[src/rtl/tetromino_cell_engine_pkg.sv]
// tetris_pkg: shared definitions for the playfield engine and the video path.
//   - piece and operation codes, engine FSM state encoding
//   - BLACK/WHITE colour words and the per-piece colour table (piece_color)
//   - HIDDEN_ROWS / CELL_PX geometry constants used by the video renderer
package tetris_pkg;

  typedef enum logic [2:0] {
    PIECE_I    = 3'd0,
    PIECE_O    = 3'd1,
    PIECE_L    = 3'd2,
    PIECE_J    = 3'd3,
    PIECE_S    = 3'd4,
    PIECE_Z    = 3'd5,
    PIECE_T    = 3'd6,
    PIECE_NONE = 3'd7
  } piece_e;

  typedef enum logic [1:0] {
    OP_DRAW  = 2'd0,
    OP_ERASE = 2'd1,
    OP_CHECK = 2'd2,
    OP_RSVD  = 2'd3
  } op_e;

  typedef enum logic [2:0] {
    ST_IDLE,
    ST_CALC,
    ST_WRITE,
    ST_RD_ISSUE,
    ST_RD_SAMPLE,
    ST_FIN
  } state_e;

  localparam logic [15:0] BLACK = 16'h0000;
  localparam logic [15:0] WHITE = 16'hFFF0;

  localparam int unsigned HIDDEN_ROWS = 2;
  localparam int unsigned CELL_PX     = 10;

  // Colour word is {r[3:0], g[3:0], b[3:0], 4'b0}.
  function automatic logic [15:0] piece_color(input logic [2:0] piece);
    logic [15:0] c;
    case (piece)
      PIECE_I: c = 16'h0FF0;
      PIECE_O: c = 16'hFF00;
      PIECE_L: c = 16'hFA00;
      PIECE_J: c = 16'h00F0;
      PIECE_S: c = 16'h0F00;
      PIECE_Z: c = 16'hF000;
      PIECE_T: c = 16'hF0F0;
      default: c = BLACK;
    endcase
    return c;
  endfunction

endpackage

[src/rtl/tetromino_cell_engine_if.sv]
// Memory bus between the cell engine and the SRAM arbiter.
//   master (engine): drives mem_req, mem_we, mem_addr, mem_wdata; receives mem_grant, mem_rdata
//   slave (arbiter): the reverse
// An access is performed in a cycle where mem_req && mem_grant; read data
// is valid the cycle after the granted read.
interface tetromino_cell_engine_if #(
  parameter int unsigned ADDR_W = 18
);
  logic              mem_req;
  logic              mem_grant;
  logic              mem_we;
  logic [ADDR_W-1:0] mem_addr;
  logic [15:0]       mem_wdata;
  logic [15:0]       mem_rdata;

  modport master (
    output mem_req, mem_we, mem_addr, mem_wdata,
    input  mem_grant, mem_rdata
  );

  modport slave (
    input  mem_req, mem_we, mem_addr, mem_wdata,
    output mem_grant, mem_rdata
  );
endinterface

[src/rtl/tetromino_cell_engine_shape_rom.sv]
// tetromino_shape_rom: combinational cell-offset table.
//   piece[2:0], rot[1:0] in -> cells[0:3] out, each {dx[1:0], dy[1:0]} inside
//   the 4x4 bounding box, listed row-major (top-left first).
//   Piece code 7 returns all-zero offsets; the engine rejects it separately.
module tetromino_shape_rom
  import tetris_pkg::*;
(
  input  logic [2:0]       piece,
  input  logic [1:0]       rot,
  output logic [0:3][3:0]  cells
);

  // One hex digit per cell: digit = dx*4 + dy, cell 0 in the leftmost digit.
  localparam logic [15:0] SHAPES [8][4] = '{
    '{16'h0123, 16'h159D, 16'h4567, 16'h26AE},   // I
    '{16'h0415, 16'h0415, 16'h0415, 16'h0415},   // O
    '{16'h8159, 16'h456A, 16'h1592, 16'h0456},   // L
    '{16'h0159, 16'h4856, 16'h159A, 16'h4526},   // J
    '{16'h4815, 16'h459A, 16'h5926, 16'h0156},   // S
    '{16'h0459, 16'h8596, 16'h156A, 16'h4152},   // Z
    '{16'h4159, 16'h4596, 16'h1596, 16'h4156},   // T
    '{16'h0000, 16'h0000, 16'h0000, 16'h0000}    // invalid
  };

  always_comb begin
    cells = SHAPES[piece][rot];
  end

endmodule

[src/rtl/tetromino_cell_engine.sv]
// tetromino_cell_engine: performs one piece operation on the playfield memory
// per accepted request.
//   VGA_CTRL_CLK, RST (async, active-low)
//   req_valid/req_ready         request handshake; req_op, req_piece, req_rot,
//                               req_x, req_y latched on accept
//   done                        one-cycle pulse at the end of each request
//   collide                     result, valid with done, held until next accept
//   mem (master modport)        time-shared SRAM port, addr = {x, y, 8'b0}
// DRAW writes the piece colour to its 4 cells, ERASE writes BLACK, CHECK reads
// the cells and reports collide on the first occupied one. Out-of-field cells,
// piece 7 and op 3 report collide without touching memory.
module tetromino_cell_engine
  import tetris_pkg::*;
#(
  parameter int unsigned FIELD_W = 10,
  parameter int unsigned FIELD_H = 22,
  parameter int unsigned COORD_W = 5,
  parameter int unsigned ADDR_W  = 18
) (
  input  logic               VGA_CTRL_CLK,
  input  logic               RST,
  input  logic               req_valid,
  output logic               req_ready,
  input  logic [1:0]         req_op,
  input  logic [2:0]         req_piece,
  input  logic [1:0]         req_rot,
  input  logic [COORD_W-1:0] req_x,
  input  logic [COORD_W-1:0] req_y,
  output logic               done,
  output logic               collide,
  tetromino_cell_engine_if.master mem
);

  localparam logic [COORD_W:0] FIELD_W_C = (COORD_W+1)'(FIELD_W);
  localparam logic [COORD_W:0] FIELD_H_C = (COORD_W+1)'(FIELD_H);

  state_e             state_q, state_d;
  op_e                op_q, op_d;
  logic [2:0]         piece_q, piece_d;
  logic [1:0]         rot_q, rot_d;
  logic [COORD_W-1:0] x_q, x_d, y_q, y_d;
  logic [1:0]         idx_q, idx_d;
  logic [COORD_W-1:0] cell_x_q [4];
  logic [COORD_W-1:0] cell_x_d [4];
  logic [COORD_W-1:0] cell_y_q [4];
  logic [COORD_W-1:0] cell_y_d [4];
  logic               req_ready_q, req_ready_d;
  logic               done_q, done_d;
  logic               collide_q, collide_d;
  logic               mem_req_q, mem_req_d;
  logic               mem_we_q, mem_we_d;
  logic [ADDR_W-1:0]  mem_addr_q, mem_addr_d;
  logic [15:0]        mem_wdata_q, mem_wdata_d;

  logic [0:3][3:0]    offs;
  logic [COORD_W:0]   calc_x [4];
  logic [COORD_W:0]   calc_y [4];
  logic               oob;
  logic               occupied;
  logic [1:0]         idx_inc;

  tetromino_shape_rom u_shape_rom (
    .piece (piece_q),
    .rot   (rot_q),
    .cells (offs)
  );

  function automatic logic [ADDR_W-1:0] cell_addr(input logic [COORD_W-1:0] cx,
                                                  input logic [COORD_W-1:0] cy);
    return {cx, cy, 8'h00};
  endfunction

  // One extra bit on the sum so an origin near the top of the coordinate
  // range cannot wrap back into the field.
  always_comb begin
    oob = 1'b0;
    for (int unsigned i = 0; i < 4; i++) begin
      calc_x[i] = {1'b0, x_q} + {{(COORD_W-1){1'b0}}, offs[i][3:2]};
      calc_y[i] = {1'b0, y_q} + {{(COORD_W-1){1'b0}}, offs[i][1:0]};
      if (calc_x[i] >= FIELD_W_C || calc_y[i] >= FIELD_H_C) begin
        oob = 1'b1;
      end
    end
  end

  // Colour nibbles only; the low 4 bits of a cell word carry no occupancy.
  assign occupied = |(mem.mem_rdata & 16'hFFF0);
  assign idx_inc  = idx_q + 2'd1;

  always_comb begin
    state_d     = state_q;
    op_d        = op_q;
    piece_d     = piece_q;
    rot_d       = rot_q;
    x_d         = x_q;
    y_d         = y_q;
    idx_d       = idx_q;
    cell_x_d    = cell_x_q;
    cell_y_d    = cell_y_q;
    req_ready_d = req_ready_q;
    done_d      = 1'b0;
    collide_d   = collide_q;
    mem_req_d   = mem_req_q;
    mem_we_d    = mem_we_q;
    mem_addr_d  = mem_addr_q;
    mem_wdata_d = mem_wdata_q;

    case (state_q)
      ST_IDLE: begin
        req_ready_d = 1'b1;
        if (req_valid && req_ready_q) begin
          op_d        = op_e'(req_op);
          piece_d     = req_piece;
          rot_d       = req_rot;
          x_d         = req_x;
          y_d         = req_y;
          collide_d   = 1'b0;
          req_ready_d = 1'b0;
          state_d     = ST_CALC;
        end
      end

      ST_CALC: begin
        idx_d = 2'd0;
        for (int unsigned i = 0; i < 4; i++) begin
          cell_x_d[i] = calc_x[i][COORD_W-1:0];
          cell_y_d[i] = calc_y[i][COORD_W-1:0];
        end
        if (oob || piece_q == PIECE_NONE || op_q == OP_RSVD) begin
          collide_d = 1'b1;
          done_d    = 1'b1;
          state_d   = ST_FIN;
        end else begin
          mem_req_d   = 1'b1;
          mem_addr_d  = cell_addr(calc_x[0][COORD_W-1:0], calc_y[0][COORD_W-1:0]);
          mem_we_d    = (op_q != OP_CHECK);
          mem_wdata_d = (op_q == OP_DRAW) ? piece_color(piece_q) : BLACK;
          state_d     = (op_q == OP_CHECK) ? ST_RD_ISSUE : ST_WRITE;
        end
      end

      ST_WRITE: begin
        if (mem_req_q && mem.mem_grant) begin
          if (idx_q == 2'd3) begin
            mem_req_d = 1'b0;
            mem_we_d  = 1'b0;
            done_d    = 1'b1;
            state_d   = ST_FIN;
          end else begin
            idx_d      = idx_inc;
            mem_addr_d = cell_addr(cell_x_q[idx_inc], cell_y_q[idx_inc]);
          end
        end
      end

      ST_RD_ISSUE: begin
        if (mem_req_q && mem.mem_grant) begin
          mem_req_d = 1'b0;
          state_d   = ST_RD_SAMPLE;
        end
      end

      ST_RD_SAMPLE: begin
        if (occupied) begin
          collide_d = 1'b1;
          done_d    = 1'b1;
          state_d   = ST_FIN;
        end else if (idx_q == 2'd3) begin
          done_d  = 1'b1;
          state_d = ST_FIN;
        end else begin
          idx_d      = idx_inc;
          mem_req_d  = 1'b1;
          mem_addr_d = cell_addr(cell_x_q[idx_inc], cell_y_q[idx_inc]);
          state_d    = ST_RD_ISSUE;
        end
      end

      ST_FIN: begin
        req_ready_d = 1'b1;
        state_d     = ST_IDLE;
      end

      default: begin
        mem_req_d   = 1'b0;
        mem_we_d    = 1'b0;
        req_ready_d = 1'b1;
        state_d     = ST_IDLE;
      end
    endcase
  end

  always_ff @(posedge VGA_CTRL_CLK or negedge RST) begin
    if (!RST) begin
      state_q     <= ST_IDLE;
      op_q        <= OP_DRAW;
      piece_q     <= '0;
      rot_q       <= '0;
      x_q         <= '0;
      y_q         <= '0;
      idx_q       <= '0;
      cell_x_q    <= '{default: '0};
      cell_y_q    <= '{default: '0};
      req_ready_q <= 1'b1;
      done_q      <= 1'b0;
      collide_q   <= 1'b0;
      mem_req_q   <= 1'b0;
      mem_we_q    <= 1'b0;
      mem_addr_q  <= '0;
      mem_wdata_q <= '0;
    end else begin
      state_q     <= state_d;
      op_q        <= op_d;
      piece_q     <= piece_d;
      rot_q       <= rot_d;
      x_q         <= x_d;
      y_q         <= y_d;
      idx_q       <= idx_d;
      cell_x_q    <= cell_x_d;
      cell_y_q    <= cell_y_d;
      req_ready_q <= req_ready_d;
      done_q      <= done_d;
      collide_q   <= collide_d;
      mem_req_q   <= mem_req_d;
      mem_we_q    <= mem_we_d;
      mem_addr_q  <= mem_addr_d;
      mem_wdata_q <= mem_wdata_d;
    end
  end

  assign req_ready     = req_ready_q;
  assign done          = done_q;
  assign collide       = collide_q;
  assign mem.mem_req   = mem_req_q;
  assign mem.mem_we    = mem_we_q;
  assign mem.mem_addr  = mem_addr_q;
  assign mem.mem_wdata = mem_wdata_q;

endmodule
[src/flat_wrapper.sv]
// flat-port wrapper written by rule: the top's interface ports become plain ports
module tetromino_cell_engine_flat import tetris_pkg::*;
#(
  parameter int unsigned FIELD_W = 10,
  parameter int unsigned FIELD_H = 22,
  parameter int unsigned COORD_W = 5,
  parameter int unsigned ADDR_W  = 18
)
  (VGA_CTRL_CLK, RST, req_valid, req_ready, req_op, req_piece, req_rot, req_x, req_y, done, collide, mem_mem_req, mem_mem_we, mem_mem_addr, mem_mem_wdata, mem_mem_grant, mem_mem_rdata);
  tetromino_cell_engine_if #(.ADDR_W(ADDR_W)) mem_i ();
  input  logic VGA_CTRL_CLK;
  input  logic RST;
  input  logic req_valid;
  output logic req_ready;
  input  logic [1:0] req_op;
  input  logic [2:0] req_piece;
  input  logic [1:0] req_rot;
  input  logic [COORD_W-1:0] req_x;
  input  logic [COORD_W-1:0] req_y;
  output logic done;
  output logic collide;
  output wire logic [$bits(mem_i.mem_req)-1:0] mem_mem_req;
  output wire logic [$bits(mem_i.mem_we)-1:0] mem_mem_we;
  output wire logic [$bits(mem_i.mem_addr)-1:0] mem_mem_addr;
  output wire logic [$bits(mem_i.mem_wdata)-1:0] mem_mem_wdata;
  input wire logic [$bits(mem_i.mem_grant)-1:0] mem_mem_grant;
  input wire logic [$bits(mem_i.mem_rdata)-1:0] mem_mem_rdata;
  assign mem_mem_req = mem_i.mem_req;
  assign mem_mem_we = mem_i.mem_we;
  assign mem_mem_addr = mem_i.mem_addr;
  assign mem_mem_wdata = mem_i.mem_wdata;
  assign mem_i.mem_grant = mem_mem_grant;
  assign mem_i.mem_rdata = mem_mem_rdata;
  tetromino_cell_engine #(.FIELD_W(FIELD_W), .FIELD_H(FIELD_H), .COORD_W(COORD_W), .ADDR_W(ADDR_W)) u_core (.VGA_CTRL_CLK(VGA_CTRL_CLK), .RST(RST), .req_valid(req_valid), .req_ready(req_ready), .req_op(req_op), .req_piece(req_piece), .req_rot(req_rot), .req_x(req_x), .req_y(req_y), .done(done), .collide(collide), .mem(mem_i));
endmodule
[config.mk]
export PLATFORM = ihp-sg13g2
export DESIGN_NAME = tetromino_cell_engine_flat
export DESIGN_NICKNAME = d
export VERILOG_FILES = /design/src/rtl/tetromino_cell_engine_pkg.sv /design/src/rtl/tetromino_cell_engine_if.sv /design/src/rtl/tetromino_cell_engine_shape_rom.sv /design/src/rtl/tetromino_cell_engine.sv /design/src/flat_wrapper.sv
export SDC_FILE = /design/constraint.sdc
export NUM_CORES = 1
export LEC_CHECK = 0
export BUFFER_PORTS_ARGS = -buffer_cell sg13g2_buf_2
export CAP_MARGIN = 25
export CORE_MARGIN = 20
export CORE_UTILIZATION = 64
export CTS_CLUSTER_SIZE = 5
export DETAILED_ROUTE_END_ITERATION = 10
export GPL_ROUTABILITY_DRIVEN = 0
export GPL_TIMING_DRIVEN = 0
export PLACE_DENSITY = 0.87
export SYNTH_ARGS = -nofsm -noshare
export SYNTH_HDL_FRONTEND = slang
export SYNTH_SLANG_ARGS = --single-unit
[constraint.sdc]
create_clock -name VGA_CTRL_CLK -period 4.4 [get_ports VGA_CTRL_CLK]
set_input_delay 0.88 -clock VGA_CTRL_CLK [delete_from_list [all_inputs] [get_ports VGA_CTRL_CLK]]
set_output_delay 0.88 -clock VGA_CTRL_CLK [all_outputs]
set_load 0.005 [all_outputs]
== After elaboration in Yosys (flattened, before gate mapping) ==
Memories as Yosys holds them, arrays and structs flattened.
Index checks and enable logic that the tools add are counted.

* Add/sub/neg operators: 9
* $lt $le $gt $ge: 11
* Equality and inequality tests: 25
* Muxes and demuxes: 55
* Bitwise operators: 6
* Reductions and logical operators: 25

{| class="wikitable"
|+ Operator list
! kind !! count
|-
| $mux W64 || 2
|-
| $pmux W16 S7 || 1
|-
| $mux W18 || 4
|-
| $pmux W18 S3 || 1
|-
| $add A5 B2 Y6 || 8
|-
| $mux W16 || 3
|-
| $bmux W16 S2 || 1
|-
| $ge A6 B4 Y1 const B || 4
|-
| $ge A6 B5 Y1 const B || 4
|-
| $mux W3 || 7
|-
| $bmux W5 S2 || 2
|-
| $mux W1 || 20
|-
| $mux W5 || 4
|-
| $eq A3 B3 Y1 const B || 6
|-
| $reduce_and A4 Y1 || 4
|-
| $pmux W3 S5 || 1
|-
| $eq A3 B2 Y1 const B || 4
|-
| $ne A2 B1 Y1 const B || 6
|-
| $reduce_or A12 Y1 || 1
|-
| $pmux W1 S3 || 3
|-
| $ne A2 B2 Y1 const B || 4
|-
| $reduce_or A4 Y1 || 2
|-
| $reduce_and A7 Y1 || 1
|-
| $eq A2 B2 Y1 const B || 3
|-
| 19 further kinds || 35
|}

* Register bits after elaboration: 101
* Bits in read-only memories: 512
* Input bits: 37
* Output and inout port bits: 39
* Word-level logic and storage cells: 154
* Memories: 1

{| class="wikitable"
|+ Memory list
! name !! depth !! width !! read ports !! clocked after memory_dff !! wr ports !! line !! RTL
|-
| (name not given) || 8 || 64 || 1 || 0 || 0 || tetromino_cell_engine_shape_rom.sv:26 || <nowiki>cells = SHAPES[piece][rot];</nowiki>
|}

== Depth between registers and ports, before layout ==
Gate-level depths: netlist of run 1.

* Word-level depth: 18
* Depth in mapped cells: 13
* Depth with buffers taken out: 9

== Hierarchy ==
From an unflattened synthesis of run 1, not the netlist that was laid out.

* Cell total of the unflattened synthesis: 599
* Area total of the unflattened synthesis: 9,817.3 um^2

{| class="wikitable"
|+ By module, submodules not included
! module !! times used !! cells an instance !! area an instance (um^2) !! seq. area each (um^2)
|-
| tetromino_cell_engine || 1 || 498 || 8,730.6 || 3,968.1
|-
| tetromino_shape_rom || 1 || 101 || 1,086.6 || 0.0
|}

== Least setup slack after synthesis of run 1 ==
OpenSTA, ideal clock, no wires.

* Kind: input to register
* Start point: in mem_mem_rdata[15]
* End point: reg u_core.mem_addr_q[12], in the netlist u_core.mem.mem_addr[12]
* Library setup time: 0.122 ns
* Data arrival time: 1.778 ns
* Required time: 4.278 ns
* Path slack: 2.500 ns
* Stages: 9
* Path buffers: 1
* Cell sequence: nor4_1 > nand3_1 > or2_1 > a21oi_1 > a21oi_1 > inv_1 > buf_1 > nand3_1 > nand4_1

* Longest elaborated chain between the ends: 3

{| class="wikitable"
|+ Ends and longest elaborated chain
! element !! line !! RTL
|-
| start: declaration || flat_wrapper.sv:27 || <nowiki>input wire logic [$bits(mem_i.mem_rdata)-1:0] mem_mem_rdata;</nowiki>
|-
| $reduce_or A12 Y1 || tetromino_cell_engine.sv:87 || <nowiki>assign occupied = |(mem.mem_rdata & 16'hFFF0);</nowiki>
|-
| $ne A2 B2 Y1 (no source line) || -- ||
|-
| $reduce_and A4 Y1 (no source line) || -- ||
|-
| end signal: assignment || tetromino_cell_engine.sv:226 || <nowiki>mem_addr_q <= mem_addr_d;</nowiki>
|-
| end: declaration || tetromino_cell_engine.sv:52 || <nowiki>logic [ADDR_W-1:0] mem_addr_q, mem_addr_d;</nowiki>
|}

No other way between the ends.
A chain may end at the register's enable or synchronous reset.

== Final worst setup path of run 1 ==
* Start point: reg u_core.piece_q[1]
* End point: reg u_core.mem_wdata_q[11], in the netlist u_core.mem.mem_wdata[11]

* Longest elaborated chain between the ends: 18
* Elaborated cells on any way between the ends: 45
* Those cells by class: add/sub: 8; order compare: 8; eq/ne: 7; mux: 11; bitwise: 2; reduce/logical: 8; memory: 1

{| class="wikitable"
|+ Ends and longest elaborated chain
! element !! line !! RTL
|-
| start: declaration || tetromino_cell_engine.sv:39 || <nowiki>logic [2:0] piece_q, piece_d;</nowiki>
|-
| start signal: assignment || tetromino_cell_engine.sv:214 || <nowiki>piece_q <= piece_d;</nowiki>
|-
| $not A3 Y4 (not written as such) || tetromino_cell_engine_shape_rom.sv:26 ||
|-
| $mem_v2 Z8 W64 || -- ||
|-
| $mux W64 (not written as such) (2 in a row) || tetromino_cell_engine_shape_rom.sv:26 ||
|-
| $bmux W16 S2 || tetromino_cell_engine_shape_rom.sv:26 ||
|-
| $mux W16 (not written as such) (2 in a row) || tetromino_cell_engine_shape_rom.sv:26 ||
|-
| $add A5 B2 Y6 (on tied branches) || tetromino_cell_engine.sv:78, tetromino_cell_engine.sv:79 ||
|-
| $ge A6 B4 Y1 / $ge A6 B5 Y1 (equally long branches) || tetromino_cell_engine.sv:80 || <nowiki>if (calc_x[i] >= FIELD_W_C || calc_y[i] >= FIELD_H_C) begin</nowiki>
|-
| $logic_or A1 B1 Y1 || tetromino_cell_engine.sv:80 ||
|-
| $mux W1 (4 in a row) || tetromino_cell_engine.sv:80 ||
|-
| $logic_or A1 B1 Y1 (2 in a row) || tetromino_cell_engine.sv:129 || <nowiki>if (oob || piece_q == PIECE_NONE || op_q == OP_RSVD) begin</nowiki>
|-
| $not A1 Y1 (no source line) || -- ||
|-
| $reduce_and A2 Y1 (no source line) || -- ||
|-
| end signal: assignment || tetromino_cell_engine.sv:227 || <nowiki>mem_wdata_q <= mem_wdata_d;</nowiki>
|-
| end: declaration || tetromino_cell_engine.sv:53 || <nowiki>logic [15:0] mem_wdata_q, mem_wdata_d;</nowiki>
|}

Parallel ways exist; a longest one is shown, timed or not. The select of a mux whose other input is x is not followed.

==> results.toml, run 1 <==
[status]
outcome = "finished with violations"
failed_checks = "fanout limit"

[cts]
clkSinkCount = 81
worstSkewPairLatency_ns = 0.34
cts-resized-gates = 0
cts-root-buf = "sg13g2_buf_4"
htree_levels = 4
worst_setup_hold_path_clk_slew_ns = 0.04
post_cts_hold_buffer_count = 0
cts.path.max_buffers = 2
post_cts.repair.setup_buffers = 0
cts_tree = "done"
cts_buffers = 17

[worst_setup_path]
crit_required_ns = 4.62
critical_path_data_arrival_time_ns = 3.07
critical-path-top-cell-by-count = "sg13g2_buf_1"
critical_path.cell_chain = "buf_8 -> buf_1 -> buf_2 -> buf_1 -> nor2_1 -> a221oi_1 -> a21oi_2 -> or3_1 -> a221oi_1 -> nand3_1 -> buf_4 -> buf_1 -> nor2_2 -> mux2_1"
criticalPathCategory = "flop to flop"
max_fo_critical_path = 8
timing.critical_path.slowest_stage_cell = "sg13g2_a221oi_1"
start_kind = "flop"
critical_path.max_stage_delay_ns = 0.38
setup.worst_path.end_class = "flop"

[place]
io_buffers = 59
hpwl_um = 17900
placed_cell_area_um2 = 10700

[sta]
fanout_violations = 1
upper_clock_frequency_limit_ghz = 0.351
setup_tns_ns = 0
worst_clock_skew_ns = 0.00570
hold-worst-slack_ns = 0.292
rsz_0062_raised_after_global_routing = "false"
hold_viol = 0
final_max_slew_viol_count = 0
timing.final.crit_share_pct = 64.8
final_number_of_setup_violating_endpoints = 0
maxSlewHeadroom_pct = 83.7
period_needed_ns = 2.85
worstMarginPinSlew_ns = 0.408

[logic_synthesis]
synth_largest_type_area_fraction_pct = 40.8
ys_seq_elements = 81
yosys_warnings = 1
synthesis.instances = 655
synthesized_cell_area_um2 = 9730
synth_area_leader_cell = "sg13g2_dfrbpq_1"
synth_seq_area_share_pct = 40.8
synthTopCellsByArea = "sg13g2_dfrbpq_1, sg13g2_o21ai_1, sg13g2_nand2_1"
avgSynthCellArea_um2 = 14.9
post_synth_num_cell_types = 33

[grt]
busiest_layer = "Metal2"
grt_util_all_layers_pct = 11.6
gr_layer_usage_metal4_pct = 0.603
number_of_global_route_vias_before_repair = 5248
grt_start_max_net_pins = 17
global_route.usage.metal2_pct = 30.6
gr-usage-metal3_pct = 16.8
grt.overflow.total = 0
global_route_wire_length_before_repair_um = 35100
grt_antenna_before_repair = 0

[die]
tapcell.inserted = 0
floorplan.initialDensity_pct = 67.6
die_w_um = 163
die_area_um2 = 26700
core_region_area_um2 = 14400
rows = 31
io_pins = 76
y_dimension_of_the_die_um = 163

[routing]
dr_wl_metal3_um = 9550
post_drt_wl_per_cell_um = 27.7
drt.antenna.violating_nets = 0
starting_drc_count_in_detailed_routing = 597
total_detailed_routing_wirelength_um = 22500
number_of_search_and_repair_iterations_in_the_first_detailed_routing_pass = 5
routed-via-count = 5409
wl_metal4_um = 2100
vias_per_cell = 6.66
metal2Wirelength_um = 10800
drcViolationCount = 0

[pwr]
power.total_uw = 4330
cellLeakagePower_uw = 0.267
powerDensity_nw_per_um2 = 386
peakVddDrop_v = 0.00614

[finish]
diodes = 0
syn2layout_area_growth_pct = 15.3
mostFrequentLayoutCell = "sg13g2_buf_1"
mostFrequentLayoutCells = "sg13g2_buf_1, sg13g2_nand2_1, sg13g2_dfrbpq_1, sg13g2_o21ai_1, sg13g2_buf_2"
fillers = 641
finalNetCount = 836
final_layout_size_suffix_gt1_share_pct = 11.7
layout.cell_area.non_filler_um2 = 11200

[hold_path]
hold_path_class = "flop to flop"

[run]
drv_cap = 0
[state kept, by name, summed over array words and instances (netlist names)]
register	flops
u_core.cell_x_q	20
u_core.cell_y_q	20
u_core.mem.mem_addr	10
u_core.x_q	5
u_core.y_q	5
u_core.mem.mem_wdata	4
u_core.piece_q	3
u_core.state_q	3
u_core.idx_q	2
u_core.op_q	2
u_core.rot_q	2
u_core.collide	1
u_core.done	1
u_core.mem.mem_req	1
u_core.mem.mem_we	1
u_core.req_ready	1
[where the power goes]
| group | switching, uW | internal [uW] |
|---|---|---|
| sequential | 118 | 1480 |
| combinational | 1290 | 946 |
| clock | 214 | 285 |
| total | 1620 | 2710 |
[layout make-up]
cell class | count | area, um^2 | share of cell area (%)
inverter | 17 | 92.5 | 0.825
tie | 12 | 87.1 | 0.777
timing repair buffer | 114 | 934 | 8.33
buffer | 81 | 688 | 6.13
clock buffer | 17 | 392 | 3.49
clock inverter | 15 | 81.6 | 0.728
multi-input combinational | 475 | 4970 | 44.3
sequential | 81 | 3970 | 35.4
[Yosys cell counts]
| cell type | number |
|---|---|
| sg13g2_or4_1 | 1 |
| sg13g2_nand3_1 | 34 |
| sg13g2_inv_1 | 17 |
| sg13g2_buf_8 | 3 |
| sg13g2_nor2b_2 | 1 |
| sg13g2_and4_1 | 3 |
| sg13g2_a221oi_1 | 11 |
| sg13g2_mux4_1 | 10 |
| sg13g2_or3_1 | 1 |
| sg13g2_and2_1 | 7 |
| sg13g2_xor2_1 | 13 |
| sg13g2_xnor2_1 | 30 |
| sg13g2_nor4_1 | 5 |
| sg13g2_a21oi_1 | 33 |
| sg13g2_nor2_2 | 1 |
| sg13g2_a21o_1 | 14 |
| sg13g2_o21ai_1 | 79 |
| sg13g2_dfrbpq_1 | 81 |
| sg13g2_nand2_1 | 91 |
| sg13g2_buf_1 | 65 |
| sg13g2_nand2b_1 | 16 |
| sg13g2_a22oi_1 | 10 |
| sg13g2_nand4_1 | 9 |
| sg13g2_nor2_1 | 41 |
| sg13g2_tielo | 1 |
| sg13g2_buf_4 | 5 |
| sg13g2_nor3_1 | 6 |
| sg13g2_nand3b_1 | 4 |
| sg13g2_buf_2 | 8 |
| sg13g2_mux2_1 | 19 |
| sg13g2_nor2b_1 | 19 |
| sg13g2_a21oi_2 | 1 |
| sg13g2_or2_1 | 16 |
[worst max-delay path, delay by kind of cell (launching register included)]
family | cells | cell delay, ns
compound gates | 3 | 0.80
buf+inv | 6 | 0.83
flops | 1 | 0.19
mux | 1 | 0.21
simple gates | 4 | 0.70
[through the flow]
| stage | utilization [%] | instances | worst slack [ns] |
|---|---|---|---|
| after CTS | 77.9 | 812 | 1.57 |
| after detailed placement | 74.6 | 780 | 1.60 |
| final | 77.9 | 812 | 1.55 |
| after global routing | 77.9 | 812 | 1.33 |
| after global placement | 71.8 | 725 | 2.12 |
| after floorplan | - | 666 | 2.50 |
[cells by family (layout without fill, tap and decap cells)]
logic type | after synthesis | after routing | synth area share (%)
simple gates | 255 | 255 | 22.0
compound gates | 148 | 148 | 15.2
buf+inv | 98 | 244 | 8.02
flops | 81 | 81 | 40.8
xor+xnor | 43 | 43 | 6.42
mux | 29 | 29 | 7.46
other cells | 1 | 12 | 0.0746
[worst paths after layout]
| check | startpoint | endpoint | slack, ns | depth (start not counted) |
|---|---|---|---|---|
| max | u_core.piece_q[1] | u_core.mem.mem_wdata[11] | 1.55 | 14 |
| min | u_core.cell_y_q[11] | u_core.cell_y_q[11] | 0.29 | 2 |
| max reg2reg | u_core.piece_q[1] | u_core.mem.mem_wdata[11] | 1.55 | 14 |
| min reg2reg | u_core.cell_y_q[11] | u_core.cell_y_q[11] | 0.29 | 2 |
| max in group asynchronous | RST | u_core.req_ready | 2.85 | 4 |
| min in group asynchronous | RST | u_core.cell_x_q[2] | 0.93 | 2 |
[per-layer routing]
metal | share of wire (%) | up-vias
Metal1 | - | 2582
Metal2 | 48 | 2441
Metal3 | 42 | 375
Metal4 | 9.3 | 11
Metal5 | 0.17 | -
No activity file was read; power rests on OpenSTA's default activity.
==> inputs of run 2 (changes only) <==
- CORE_UTILIZATION: 64 -> 59
- PLACE_DENSITY: 0.87 -> 0.8
- clock period: 4.4 -> 2.9 ns (I/O delays scaled with it)
==> run 2 against run 1 <==
The flow still finishes with violations (fanout limit). Die area increased by 6.4%. Largest power group unchanged. Sequential cell count unchanged. Global-route usage decreased by 0.98 points. Count of clock-buffer cells in the layout unchanged. Clock skew about the same. Power increased by 51%. Critical endpoint unchanged. Sequential power increased by 51%.
==> results.toml, run 2 (synthesized netlist as in run 1, its figures left out) <==
[grt]
grt_antenna_before_repair = 0
gr_layer_usage_metal4_pct = 0.290
gr-usage-metal3_pct = 15.9
busiest_layer = "Metal2"
global_route_wire_length_before_repair_um = 34200
number_of_global_route_vias_before_repair = 5230
grt_start_max_net_pins = 17
grt_util_all_layers_pct = 10.6
global_route.usage.metal2_pct = 27.6
grt.overflow.total = 0

[finish]
mostFrequentLayoutCell = "sg13g2_buf_1"
final_layout_size_suffix_gt1_share_pct = 11.8
syn2layout_area_growth_pct = 15.6
layout.cell_area.non_filler_um2 = 11200
mostFrequentLayoutCells = "sg13g2_buf_1, sg13g2_nand2_1, sg13g2_dfrbpq_1, sg13g2_o21ai_1, sg13g2_buf_2"
finalNetCount = 840
fillers = 802
diodes = 0

[pwr]
switching_power_uw = 2410
p_comb_share_pct = 51.5
cellLeakagePower_uw = 0.357
powerDensity_nw_per_um2 = 580
p_clk_share_pct = 11.5
net_switching_fraction_of_the_power_pct = 36.9
peakVddDrop_v = 0.00667
power.sequential.fraction_pct = 37.0
power.total_uw = 6530
p_int_uw = 4120

[worst_setup_path]
critical_path_data_arrival_time_ns = 2.93
crit_required_ns = 3.12
critical-path-top-cell-by-count = "sg13g2_buf_1"
critical_path.cell_chain = "buf_8 -> buf_1 -> buf_2 -> buf_1 -> nor2_1 -> a221oi_1 -> a21oi_2 -> or3_1 -> a221oi_1 -> buf_2 -> nand3_1 -> buf_4 -> buf_1 -> nor2_2 -> mux2_1"
timing.critical_path.slowest_stage_cell = "sg13g2_a221oi_1"
timing.critical_path.from = "u_core.piece_q[1]"
criticalPathCategory = "flop to flop"
start_kind = "flop"
setup.worst_path.end_class = "flop"
critical_path.max_stage_delay_ns = 0.33
max_fo_critical_path = 8
regToRegStartpoint = "u_core.piece_q[1]"

[cts]
cts_tree = "done"
cts-resized-gates = 0
clkSinkCount = 81
cts_buffers = 17
cts.path.max_buffers = 2
worst_setup_hold_path_clk_slew_ns = 0.04
worstSkewPairLatency_ns = 0.34
cts-root-buf = "sg13g2_buf_4"
htree_levels = 4

[status]
failed_checks = "fanout limit"
outcome = "finished with violations"

[die]
core_region_area_um2 = 16000
tapcell.inserted = 0
floorplan.initialDensity_pct = 60.8
die_w_um = 168
rows = 33
io_pins = 76
die_area_um2 = 28400
y_dimension_of_the_die_um = 168

[sta]
maxSlewHeadroom_pct = 80.1
setup_tns_ns = 0
hold_viol = 0
final_max_slew_viol_count = 0
final_number_of_setup_violating_endpoints = 0
worstMarginPinSlew_ns = 0.498
timing.final.crit_share_pct = 93.2
hold-worst-slack_ns = 0.288
worst_clock_skew_ns = 0.00598
upper_clock_frequency_limit_ghz = 0.370
rsz_0062_raised_after_global_routing = "false"
period_needed_ns = 2.70
fanout_violations = 1

[place]
hpwl_um = 17400
placed_cell_area_um2 = 10800
io_buffers = 59

[routing]
starting_drc_count_in_detailed_routing = 383
vias_per_cell = 6.55
routed-via-count = 5344
number_of_search_and_repair_iterations_in_the_first_detailed_routing_pass = 4
total_detailed_routing_wirelength_um = 21700
drcViolationCount = 0
drt.antenna.violating_nets = 0
post_drt_wl_per_cell_um = 26.6

[hold_path]
hp-start = "u_core.cell_y_q[11]"
hold_path_class = "flop to flop"

[run]
drv_cap = 0
==> run 2: layout make-up <==
cell class              instances  area (um^2)  area share (%)
clock buffers                  17          392            3.48
repair buffers                118          965            8.58
multi-input cells             475         4970            44.2
tie cells                      12         87.1           0.774
clock inverters                15         81.6           0.726
inverters                      17         92.5           0.823
flip-flops and latches         81         3970            35.3
plain buffers                  81          688            6.11
==> run 2: layer usage <==
| layer | share of wire [%] | up-vias | wire (um) |
|---|---|---|---|
| Metal1 | - | 2602 | - |
| Metal2 | 49 | 2450 | 10700 |
| Metal3 | 43 | 290 | 9310 |
| Metal4 | 7.7 | 2 | 1670 |
| Metal5 | 0.028 | - | 6 |
==> run 2: path summary, 6_finish.rpt <==
kind                                       endpoint  depth (start not counted)  slack [ns]
max in group asynchronous             u_core.y_q[3]                          4        1.81
hold / removal                  u_core.cell_y_q[11]                          2        0.29
hold reg to reg                 u_core.cell_y_q[11]                          2        0.29
setup reg to reg           u_core.mem.mem_wdata[11]                         15        0.20
min in group asynchronous             u_core.x_q[4]                          2        0.61
setup / recovery           u_core.mem.mem_wdata[11]                         15        0.20
==> run 2: through the flow <==
stage	cells	utilization [%]	setup WS, ns
finish	816	70.3	0.198
global placement	725	64.7	0.602
floorplan	666	-	1.09
global route	816	70.3	0.00872
detailed placement	782	67.3	0.0686
CTS	814	70.2	0.0402
==> run 2: power groups by stage <==
stage	Clock (uW)	Combinational (uW)	Sequential (uW)
after floorplan	0	2370	2370
after global placement	0	3020	2410
after detailed placement	0	3280	2430
after CTS	757	3290	2410
after global routing	806	3660	2450
final	750	3360	2410
==> run 2: repair_timing <==
item | 4_1_cts | 5_1_grt
setup endpoints to repair | 0 | 5
setup buffers | 0 | 2
hold buffers | 0 | 0
==> run 2: worst max-delay path, delay by kind of cell (launching register included) <==
kind	cells	cell delay, ns
AOI/OAI and AO/OA	3	0.61
buffers and inverters	7	0.91
DFF	1	0.19
muxes	1	0.21
and+or+nand+nor	4	0.64
